--- config.mk ---
export PLATFORM = ihp-sg13g2
export DESIGN_NAME = pipe_ctrl
export DESIGN_NICKNAME = d
export VERILOG_FILES = /design/src/rtl/lc3b_types.sv /design/src/rtl/hazard_detect.sv /design/src/rtl/pipe_ctrl.sv
export SDC_FILE = /design/constraint.sdc
export NUM_CORES = 1
export LEC_CHECK = 0
export ABC_AREA = 1
export BUFFER_PORTS_ARGS = -buffer_cell sg13g2_buf_4
export CELL_PAD_IN_SITES_DETAIL_PLACEMENT = 0
export CELL_PAD_IN_SITES_GLOBAL_PLACEMENT = 1
export CORE_MARGIN = 24
export CORE_UTILIZATION = 36
export CTS_CLUSTER_SIZE = 4
export DETAILED_ROUTE_END_ITERATION = 12
export PLACE_DENSITY = 0.89
export SYNTH_ARGS = -nofsm -noshare
export SYNTH_HDL_FRONTEND = slang
export SYNTH_SLANG_ARGS = --single-unit
export TNS_END_PERCENT = 50
--- constraint.sdc ---
create_clock -name clk -period 1.1 [get_ports clk]
set_input_delay 0.165 -clock clk [delete_from_list [all_inputs] [get_ports clk]]
set_output_delay 0.165 -clock clk [all_outputs]
set_load 0.01 [all_outputs]
--- src/rtl/lc3b_types.sv ---
// Shared LC-3b datapath types plus the pipeline-controller state encoding.
package lc3b_types;

  typedef logic [15:0] lc3b_word;
  typedef logic [2:0]  lc3b_reg;

  typedef enum logic {
    PC_RUN     = 1'b0,
    PC_BR_WAIT = 1'b1
  } pipe_ctrl_state_t;

endpackage : lc3b_types

--- src/rtl/hazard_detect.sv ---
// Load-use hazard comparator: flags a DE instruction that reads the
// destination of a load still sitting in EX.
module hazard_detect
  import lc3b_types::*;
(
  input  logic    de_valid,
  input  logic    de_uses_sr1,
  input  logic    de_uses_sr2,
  input  lc3b_reg de_sr1_idx,
  input  lc3b_reg de_sr2_idx,
  input  logic    ex_valid,
  input  logic    ex_is_load,
  input  lc3b_reg ex_dest,
  output logic    luse
);

  logic sr1_hit;
  logic sr2_hit;

  assign sr1_hit = de_uses_sr1 && (de_sr1_idx == ex_dest);
  assign sr2_hit = de_uses_sr2 && (de_sr2_idx == ex_dest);
  assign luse    = de_valid && ex_valid && ex_is_load && (sr1_hit || sr2_hit);

endmodule : hazard_detect

--- src/rtl/pipe_ctrl.sv ---
// LC-3b five-stage pipeline hazard/stall controller. Optional perf counters
// (stall_cycles, flush_count) are built when PIPE_CTRL_PERF_EN is defined.
module pipe_ctrl
  import lc3b_types::*;
(
  input  logic     clk,
  input  logic     reset_n,
  input  logic     imem_resp,
  input  logic     dmem_req,
  input  logic     dmem_resp,
  input  logic     de_valid,
  input  logic     de_uses_sr1,
  input  logic     de_uses_sr2,
  input  lc3b_reg  de_sr1_idx,
  input  lc3b_reg  de_sr2_idx,
  input  logic     ex_valid,
  input  logic     ex_is_load,
  input  lc3b_reg  ex_dest,
  input  logic     br_taken,
  input  lc3b_word br_target,
  output logic     load_fd,
  output logic     load_de,
  output logic     load_em,
  output logic     load_mw,
  output logic     fd_valid_in,
  output logic     de_valid_in,
  output logic     em_valid_in,
  output logic     pc_load,
  output logic     pc_redirect,
  output lc3b_word pc_target
`ifdef PIPE_CTRL_PERF_EN
  ,
  output logic [15:0] stall_cycles,
  output logic [15:0] flush_count
`endif
);

  pipe_ctrl_state_t state_q, state_d;
  lc3b_word         tgt_q, tgt_d;
  logic             luse;
  logic             mem_stall;

  assign mem_stall = dmem_req && !dmem_resp;

  hazard_detect u_hazard_detect (
    .de_valid    (de_valid),
    .de_uses_sr1 (de_uses_sr1),
    .de_uses_sr2 (de_uses_sr2),
    .de_sr1_idx  (de_sr1_idx),
    .de_sr2_idx  (de_sr2_idx),
    .ex_valid    (ex_valid),
    .ex_is_load  (ex_is_load),
    .ex_dest     (ex_dest),
    .luse        (luse)
  );

  // NOTE: state registers use non-blocking assignments so every flop samples
  // pre-edge values regardless of process evaluation order.
  always_ff @(posedge clk or negedge reset_n) begin
    if (!reset_n) begin
      state_q <= PC_RUN;
      tgt_q   <= '0;
    end else begin
      state_q <= state_d;
      tgt_q   <= tgt_d;
    end
  end

  // NOTE: every output is given a default before the case so no path through
  // the block leaves a signal unassigned, which would infer a latch.
  always_comb begin
    state_d     = state_q;
    tgt_d       = tgt_q;
    load_fd     = 1'b1;
    load_de     = 1'b1;
    load_em     = 1'b1;
    load_mw     = 1'b1;
    fd_valid_in = 1'b1;
    de_valid_in = 1'b1;
    em_valid_in = 1'b1;
    pc_load     = 1'b1;
    pc_redirect = 1'b0;
    pc_target   = (state_q == PC_BR_WAIT) ? tgt_q : br_target;

    unique case (state_q)
      PC_RUN: begin
        if (mem_stall) begin
          load_fd = 1'b0;
          load_de = 1'b0;
          load_em = 1'b0;
          load_mw = 1'b0;
          pc_load = 1'b0;
        end else if (br_taken) begin
          de_valid_in = 1'b0;
          em_valid_in = 1'b0;
          if (imem_resp) begin
            fd_valid_in = 1'b0;
            pc_redirect = 1'b1;
          end else begin
            // Fetch still in flight: remember the target and squash it later.
            load_fd = 1'b0;
            pc_load = 1'b0;
            tgt_d   = br_target;
            state_d = PC_BR_WAIT;
          end
        end else if (!imem_resp || luse) begin
          load_fd     = 1'b0;
          pc_load     = 1'b0;
          de_valid_in = 1'b0;
        end
      end

      PC_BR_WAIT: begin
        de_valid_in = 1'b0;
        em_valid_in = 1'b0;
        if (!imem_resp) begin
          load_fd = 1'b0;
          pc_load = 1'b0;
        end else begin
          fd_valid_in = 1'b0;
          pc_redirect = 1'b1;
          state_d     = PC_RUN;
        end
      end

      default: state_d = PC_RUN;
    endcase

    if (!reset_n) begin
      load_fd     = 1'b0;
      load_de     = 1'b0;
      load_em     = 1'b0;
      load_mw     = 1'b0;
      fd_valid_in = 1'b0;
      de_valid_in = 1'b0;
      em_valid_in = 1'b0;
      pc_load     = 1'b0;
      pc_redirect = 1'b0;
      pc_target   = '0;
    end
  end

`ifdef PIPE_CTRL_PERF_EN
  logic [15:0] stall_cycles_q;
  logic [15:0] flush_count_q;

  always_ff @(posedge clk or negedge reset_n) begin
    if (!reset_n) begin
      stall_cycles_q <= '0;
      flush_count_q  <= '0;
    end else begin
      if (!load_fd && (stall_cycles_q != 16'hFFFF)) begin
        stall_cycles_q <= stall_cycles_q + 16'd1;
      end
      if (pc_redirect && (flush_count_q != 16'hFFFF)) begin
        flush_count_q <= flush_count_q + 16'd1;
      end
    end
  end

  assign stall_cycles = stall_cycles_q;
  assign flush_count  = flush_count_q;
`endif

endmodule : pipe_ctrl

# [Word-level counts from Yosys, hierarchy flattened]
# Cells that the tools add are included.
# W data, S select, Z words.
[totals] inputBits=36 wordCells=49 ff_bits=17
[classes] n_bitwise=3 eq_ne=2 n_reduce_logical=11 n_mux=31
[op_table] cell="$mux W16" n=2
[op_table] cell="$mux W1" n=23
[op_table] cell="$pmux W1 S2" n=6
[op_table] cell="$eq A3 B3 Y1" n=2
[op_table] cell="$logic_and A1 B1 Y1" n=6
[op_table] cell="$reduce_and A4 Y1" n=1
[op_table] cell="$not A1 Y1" n=3
[op_table] cell="$logic_not A1 Y1" n=2
[op_table] cell="$logic_or A1 B1 Y1" n=2

# [Logic depth before layout (Yosys ltp)]
# Gate-level depths: netlist (run 1).
[depth] ltp_word=10 mapped_depth=8

# [Hierarchy]
# Synthesis (run 1) repeated with hierarchy kept, for this count alone.
[hier_totals] hier_cells=170 hier_area_um2=2073.8
[modules_own_cells] mod="pipe_ctrl" cells_each=153 seq_area_each_um2=832.8 area_each_um2=1905.1 instances=1
[modules_own_cells] mod="hazard_detect" cells_each=17 seq_area_each_um2=0.0 area_each_um2=168.7 instances=1

# [Worst setup path before layout (run 1)]
# OpenSTA, ideal clock, no wires.
[synth_path] kind="input port to output port" startpoint="input port reset_n" endpoint="output port pc_load" arrival_time_ns=0.754 setup_slack_ns=0.181 required_time_ns=0.935 path_buffers=2 cell_stages=6 path_cell_list="buf_2 -> inv_1 -> a21oi_1 -> nand3_1 -> nand2_1 -> buf_1"
[synth_between] elab_chain_len=1
[synth_lines] item="from (decl)" line_no="pipe_ctrl.sv:7" rtl="input logic reset_n,"
[synth_lines] item="$mux W1"
[synth_lines] item="to (decl)" line_no="pipe_ctrl.sv:28" rtl="output logic pc_load,"
# Every way passes these cells.

# [Worst setup path after layout (run 1)]
[layout_path] startpoint="register state_q" endpoint="output port pc_load"
[layout_between] elab_chain_len=3
[layout_lines] item="from (decl)" line_no="pipe_ctrl.sv:38" rtl="pipe_ctrl_state_t state_q, state_d;"
[layout_lines] item="from (signal assigned)" line_no="pipe_ctrl.sv:64" rtl="state_q <= state_d;"
[layout_lines] item="$not A1 Y1"
[layout_lines] item="$pmux W1 S2 *" line_no="pipe_ctrl.sv:85" rtl="unique case (state_q)"
[layout_lines] item="$mux W1 *" line_no="pipe_ctrl.sv:129" rtl="if (!reset_n) begin"
# Every way passes the cells marked *; elsewhere a longest branch is shown, timed or not.

==> results by group, run 1 <==
Status
  – Status: finished clean

Floorplan
  – Die Y-Extent: 120.8 um
  – Area of the die: 14600 um^2
  – Core ar.: 4932 um^2
  – Initial Util: 38.70%
  – Num ports: 61
  – TAP cells: 0
  – Row cnt: 18
  – Chip width: 120.8 um

GRT
  – Largest net degree at the start of global routing: 9
  – Global-route wire length before repair: 7862 um
  – Number of global-route vias before repair: 1178
  – Antenna violations before repair: 0
  – Total gr overflow: 0
  – Total GRT Usage: 5.093%

Worst setup path
  – Critical Path Start: state_q$_DFF_PN0_
  – Required time worst endpoint: 0.94 ns
  – Worst reg2reg setup slack: 0.09 ns
  – CP max stage delay: 0.20 ns
  – Critical Path Sink: pc_load
  – Crit-path slowest cell: dfrbpq_2
  – RR Startpoint: state_q$_DFF_PN0_
  – CP Max Fanout: 4
  – Worst r2r dst: tgt_q[2]$_DFFE_PN0P_
  – Arrival time worst endpoint: 0.90 ns
  – R2r worst-path depth: 7
  – Setup crit start kind: flip-flop
  – CP Capture Type: primary output
  – CP cell instances: inv_4 -> buf_1 -> a21oi_2 -> nand3_1 -> nand2_2 -> buf_4
  – Critical path type: reg -> out

Timing
  – Final Skew: 0.002037 ns
  – Max-fanout violation count: 0
  – Slew headroom: 93.40%
  – Final WS setup: 0.03689 ns
  – Final period util: 96.65%
  – Worst slew pin tran: 0.1655 ns
  – Highest clock rate: 940.6 MHz
  – Setup violators final: 0
  – Min Tclk post-route: 1.063 ns
  – Setup repair after global routing missed its margin: true
  – Final Hold Viols: 0
  – Max Slew Vio Count: 0

Detailed routing
  – Initial DRT Pass Iterations: 4
  – DR iter-0 viols: 91
  – WL final: 5457 um
  – DRT antenna net count: 0
  – Vias per Instance: 5.093
  – Via Count: 1146
  – # DRC: 0
  – WL/cell: 24.25 um

Worst hold path
  – Hold path start: imem_resp
  – Worst hold-check path type: in -> reg

Clock network
  – H-tree level count: 2
  – Root Buffer: buf_4
  – Clock slew at reported path FFs: 0.04 ns
  – CTS max path bufs: 2
  – Number of clock sinks: 17
  – Worst-Skew Late Latency: 0.18 ns
  – CTS tree: built
  – TritonCTS Buffers: 5
  – CTS Hold Buffers Added: 0

Synthesis
  – Mapped Area: 1909 um^2
  – Syn_area_per_cell: 13.35 um^2
  – #FFs+latches synth: 17
  – Cell count after synthesis: 143
  – Post-synth top area share: 43.63%
  – Synth warn: 1
  – Syn_nets: 179
  – Top cell type by total area after synthesis: dfrbpq_1
  – Synth cell types: 17
  – Synth area leaders: dfrbpq_1 (44%), o21ai_1 (15%), a21oi_1 (9.5%)
  – Register area share after synthesis: 43.63%

Cells and area
  – Post-route core utilization: 62.55%
  – Final Net Count: 260
  – Share of cells above drive strength 1: 36.44%
  – Commonest non-fill, non-tap cell in the layout: buf_4
  – # fillers: 262
  – P&R area growth vs syn: 61.60%
  – Most frequent cells in the layout: buf_4 (65), o21ai_1 (32), nand2_1 (22), inv_1 (21), a21oi_1 (19)
  – ANT cells: 0
  – Design Area, Final: 3084 um^2

Placed design
  – HPWL Detailed: 4694 um
  – IO Port Bufs: 60
  – Placed cell area: 2876 um^2
  – Pre-CTS WS: -0.0005128 ns
  – GPL Wtd Cong: 0.4966

Power and ir drop
  – PwrDens: 568.8 nW/um^2
  – Worst IR drop on VDD: 8.749 mV
  – Leakage: 143.0 nW

Job
  – Max-cap check violation count: 0
[flip-flops by register name, indices dropped and copies added, names as in the netlist]
register and cells:
tgt_q 16, state_q 1
[how the worst min path moves through the flow]
stage                            endpoint  cells after the start
floorplan               state_q$_DFF_PN0_                      1
global placement     tgt_q[4]$_DFFE_PN0P_                      2
detailed placement  tgt_q[12]$_DFFE_PN0P_                      2
CTS                     state_q$_DFF_PN0_                      2
global route            state_q$_DFF_PN0_                      2
finish                  state_q$_DFF_PN0_                      2
[per-layer routing]
metal	wire length (um)	vias to the layer above	global-route usage [%]	share of wire, %
Metal2	3763	503	15.96	69
Metal5	0	-	0	0
Metal1	-	637	-	-
Metal3	1679	6	5.697	31
Metal4	14	0	0	0.26
[repair_timing]
| item | 4_1_cts | 5_1_grt |
|---|---|---|
| cloned | 0 | 0 |
| setup buffers | 0 | 4 |
| gates resized for setup | 7 | 8 |
| pin swaps | 1 | 1 |
| endpoints found under the setup margin | 21 | 17 |
| endpoints found under the hold margin | 0 | 0 |
[layout make-up]
class	count	area, um^2	area share [%]
Clock buffer	5	72.58	2.353
Clock inverter	3	16.33	0.5294
Inverter	20	116.1	3.765
Multi-Input combinational cell	95	870.9	28.24
Sequential cell	17	834.6	27.06
Timing Repair Buffer	85	1174	38.06
[power by group]
group	internal [mW]	switching, mW	total [mW]
clock	0.175	0.152	0.327
combinational	0.229	0.181	0.410
sequential	0.977	0.0402	1.02
[synthesized netlist by cell type]
cell / count
nor2b_1: 3
buf_1: 5
nand3_1: 2
nor2_2: 1
inv_2: 1
nand2_1: 24
buf_2: 3
nand2_2: 2
buf_4: 3
and3_1: 1
nor2b_2: 1
a21oi_1: 20
inv_1: 19
dfrbpq_1: 17
xor2_1: 6
nor2_1: 3
o21ai_1: 32
[critical path: cells and delay by family (launching register included)]
family / cells / cell delay (ns)
DFF: 1 / 0.20
buffers and inverters: 3 / 0.21
AOI/OAI and AO/OA: 1 / 0.11
and+or+nand+nor: 2 / 0.20
[cell families (layout without fill, tap and decap cells)]
| kind of cell | Yosys count | in the layout | share of synthesized area [%] |
|---|---|---|---|
| compound gates | 52 | 52 | 24.71 |
| simple gates | 37 | 37 | 15.68 |
| buf+inv | 31 | 113 | 11.41 |
| flops | 17 | 17 | 43.63 |
| xor+xnor | 6 | 6 | 4.563 |
[stage by stage]
| step | hold slack (ns) | cells | total power, mW | setup TNS [ns] |
|---|---|---|---|---|
| 6_report | 0.1317 | 225 | 1.754 | 0 |
| 5_1_grt | 0.1242 | 225 | 1.835 | -0.07665 |
| 4_1_cts | 0.1222 | 221 | 1.747 | 0 |
| 3_5_place_dp | 0.2860 | 213 | 1.408 | -0.0005128 |
| 3_3_place_gp | 0.2783 | 212 | 1.391 | 0 |
| 2_1_floorplan | 0.2177 | 143 | 1.177 | 0 |
(Power assumes the default switching activity.)
==> inputs of run 2 (changes only) <==
- ABC_AREA: 1 -> unset
- CELL_PAD_IN_SITES_DETAIL_PLACEMENT: 0 -> unset
- CELL_PAD_IN_SITES_GLOBAL_PLACEMENT: 1 -> unset
- CORE_UTILIZATION: 36 -> 43
- PLACE_DENSITY: 0.89 -> 0.77
==> run 2 against run 1 <==
Effect of this change:
- register-to-register slack gained 0.10 ns
- design area is 5.1% lower
- worst hold slack better by 0.0028 ns
- first-iteration DRC count shrank 23%
- clock skew rose by 0.0012 ns
- total power fell by 4.0%
- cell count fell by 23%
- synthesized cell count shrank 27%
- sequential share of layout area is 1.5 points higher
- die area fell by 7.6%
- critical endpoint is now load_fd
- largest power group unchanged
==> results by group, run 2 <==
Status
  – Status: finished clean

Timing
  – Highest clock rate: 963.7 MHz (+2.5%)
  – Final Hold Viols: 0 (unchanged)
  – Min Tclk post-route: 1.038 ns (-0.02547 ns)
  – Setup violators final: 0 (unchanged)
  – Max-fanout violation count: 0 (unchanged)
  – Worst slew pin tran: 0.1941 ns (+0.02861 ns)
  – Max Slew Vio Count: 0 (unchanged)
  – Slew headroom: 92.26% (-1.1 points)
  – Final Skew: 0.003219 ns (+0.001182 ns)
  – Final period util: 94.33% (-2.3 points)
  – Final WS setup: 0.06236 ns (+0.02547 ns)
  – Setup repair after global routing missed its margin: true

Cells and area
  – Final Net Count: 209 (-20%)
  – Largest registers: tgt_q x16, state_q x1
  – # fillers: 202 (-23%)
  – Share of cells above drive strength 1: 46.55% (+10 points)
  – Multi-input gate area: 1047 um^2 (+20%)
  – Fin cells: 174 (-23%)
  – P&R area growth vs syn: 46.64%
  – ANT cells: 0 (unchanged)
  – Biggest register: tgt_q
  – Reg area: 834.6 um^2 (unchanged)
  – Commonest non-fill, non-tap cell in the layout: buf_4
  – Most frequent cells in the layout: buf_4 (63), mux2_1 (26), and2_1 (18), dfrbpq_1 (16), buf_2 (8)
  – Max reg flops: 16 (unchanged)

Synthesis
  – Syn_nets: 140 (-22%)
  – Synth warn: 1 (unchanged)
  – Count leader, synth: mux2_1
  – Post-synth top area share: 41.73% (-1.9 points)
  – Synth area leaders: dfrbpq_1 (42%), mux2_1 (24%), and2_1 (8.2%)
  – Synth cell types: 22 (+5)
  – Top cells by count, synth: mux2_1 (26), and2_1 (18), dfrbpq_1 (17)
  – Syn_area_per_cell: 19.19 um^2 (+44%)
  – Main synth FF type: dfrbpq_1
  – Mapped Area: 1996 um^2 (+4.6%)
  – #FFs+latches synth: 17 (unchanged)
  – Cell count after synthesis: 104 (-27%)
  – Register area share after synthesis: 41.73% (-1.9 points)
  – Top cell type by total area after synthesis: dfrbpq_1

Worst setup path
  – Crit-path slowest cell: dfrbpq_2
  – Setup crit start kind: flip-flop
  – Crit-path leading delay family: buffers and inverters
  – CP bufs+invs: 2 (-1)
  – CP max stage delay: 0.21 ns (about the same)
  – Top cell by count, worst path: buf_4
  – Critical path type: reg -> out
  – CP Capture Type: primary output
  – Required time worst endpoint: 0.94 ns (about the same)
  – CP cell instances: buf_4 -> nor2_1 -> or2_1 -> a21oi_2 -> buf_4
  – Arrival time worst endpoint: 0.87 ns (-0.03 ns)
  – CP Max Fanout: 8 (+4)

Clock network
  – CTS tree: built
  – Postcts setup bufs: 0 (unchanged)
  – TritonCTS Buffers: 5 (unchanged)
  – Number of clock sinks: 17 (unchanged)
  – Clock slew at reported path FFs: 0.05 ns (about the same)
  – Root Buffer: buf_2
  – H-tree level count: 2 (unchanged)
  – CTS max path bufs: 2 (unchanged)
  – Worst-Skew Late Latency: 0.18 ns (about the same)

Placed design
  – Pre-CTS WS: 0.09213 ns (+0.09264 ns)
  – DP Cell Count: 166 (-22%)
  – GPL Wtd Cong: 0.5983 (+20%)
  – IO Port Bufs: 60 (unchanged)
  – HPWL Detailed: 4133 um (-12%)

Power and ir drop
  – Worst IR drop on VDD: 2.277 mV (-74%)
  – Leakage: 118.2 nW (-17%)
  – Sw Ratio: 18.49% (-2.8 points)
  – Net Sw Power: 311.4 uW (-17%)
  – Clock power share: 13.7% (-4.9 points)
  – Reg power frac: 60.9% (+2.9 points)
  – Internal Power: 1.372 mW (-0.62%)
  – PwrDens: 575.4 nW/um^2 (+1.2%)
  – Combinational group share of total power: 25.4% (+2.0 points)

Detailed routing
  – Metal4 WL post-DR: 12 um (-14%)
  – Via Count: 906 (-21%)
  – WL final: 4631 um (-15%)
  – DRT antenna net count: 0 (unchanged)
  – DR iter-0 viols: 70 (-23%)
  – Metal3 Routed Length: 2609 um (+55%)
  – Initial DRT Pass Iterations: 4 (unchanged)
  – WL/cell: 26.61 um (+9.7%)
  – # DRC: 0 (unchanged)
  – Wire length on Metal2: 2010 um (-47%)
  – Vias per Instance: 5.207 (+2.2%)

Floorplan
  – Row cnt: 17 (-1)
  – Initial Util: 45.89% (+7.2 points)
  – Chip width: 116.1 um (-3.9%)
  – TAP cells: 0 (unchanged)
  – Num ports: 61 (unchanged)
  – Area of the die: 13490 um^2 (-7.6%)
  – Core ar.: 4349 um^2 (-12%)
  – Die Y-Extent: 116.1 um (-3.9%)

GRT
  – Antenna violations before repair: 0 (unchanged)
  – Largest net degree at the start of global routing: 9 (unchanged)
  – Global-route wire length before repair: 7149 um (-9.1%)
  – Total gr overflow: 0 (unchanged)
  – Total GRT Usage: 4.835% (-0.26 points)
  – Number of global-route vias before repair: 1080 (-8.3%)

Job
  – Max-cap check violation count: 0 (unchanged)

Worst hold path
  – Worst hold-check path type: in -> reg
==> run 2: cell types whose count changed after synthesis, moves of 3 or more <==
| cell | change |
|---|---|
| a21oi_1 | -18 |
| and2_1 | +18 |
| buf_4 | -3 |
| inv_1 | -18 |
| mux2_1 | +26 |
| mux2_2 | +6 |
| nand2_1 | -22 |
| nand2b_1 | +3 |
| o21ai_1 | -31 |
| xnor2_1 | +6 |
| xor2_1 | -6 |
==> run 2: cell families (layout without fill, tap and decap cells) <==
group,count (synthesis),count (layout),share of synthesized area (%)
mux,32,32,29.64
flops,17,17,41.73
xor+xnor,6,6,4.364
buf+inv,10,80,6.364
simple gates,35,35,15.82
compound gates,4,4,2.091
==> run 2: worst paths after layout <==
check | slack [ns] | depth (start not counted) | end | startpoint
worst min-delay path | 0.13 | 2 | state_q$_DFF_PN0_ | imem_resp
max in group asynchronous | 0.50 | 3 | tgt_q[10]$_DFFE_PN0P_ | reset_n
min in group asynchronous | 0.18 | 1 | tgt_q[5]$_DFFE_PN0P_ | reset_n
worst max register to register | 0.19 | 4 | tgt_q[4]$_DFFE_PN0P_ | state_q$_DFF_PN0_
worst min register to register | 0.32 | 1 | tgt_q[9]$_DFFE_PN0P_ | tgt_q[9]$_DFFE_PN0P_
worst max-delay path | 0.06 | 5 | load_fd | state_q$_DFF_PN0_
==> run 2: timing repair <==
item,in CTS,in global routing
setup endpoints to repair,16,13
gates resized for setup,5,2
gates cloned,0,0
hold buffers,0,0
==> run 2: stage by stage <==
step / util (%) / hold WS [ns] / setup TNS (ns) / total power, mW / area, um^2
3_5_place_dp: 65.25 / 0.3111 / 0 / 1.463 / 2838
3_3_place_gp: 65.25 / 0.3099 / 0 / 1.451 / 2838
2_1_floorplan: - / 0.2209 / 0 / 1.260 / 1996
5_1_grt: 67.29 / 0.1132 / -0.08382 / 1.766 / 2927
6_report: 67.29 / 0.1345 / 0 / 1.684 / 2927
4_1_cts: 67.04 / 0.1265 / 0 / 1.698 / 2916
==> run 2: power groups by stage <==
stage	Clock [mW]	Combinational [mW]	Sequential (mW)
after detailed placement	0	0.427	1.04
after global routing	0.268	0.463	1.04
after CTS	0.239	0.433	1.03
after floorplan	0	0.237	1.02
final	0.231	0.428	1.02
after global placement	0	0.416	1.03
==> run 2: cell type report <==
cell class | count | area share, %
sequential | 17 | 28.52
timing repair buffer | 71 | 33.42
multi-input combinational | 77 | 35.77
clock buffer | 5 | 1.550
clock inverter | 3 | 0.5580
inverter | 1 | 0.1860
==> run 2: metal layers <==
layer / vias up / share of wire (%) / global-route usage [%]
Metal1: 503 / - / -
Metal2: 399 / 43 / 9.744
Metal3: 4 / 56 / 9.542
Metal4: 0 / 0.26 / 0
Metal5: - / 0 / 0
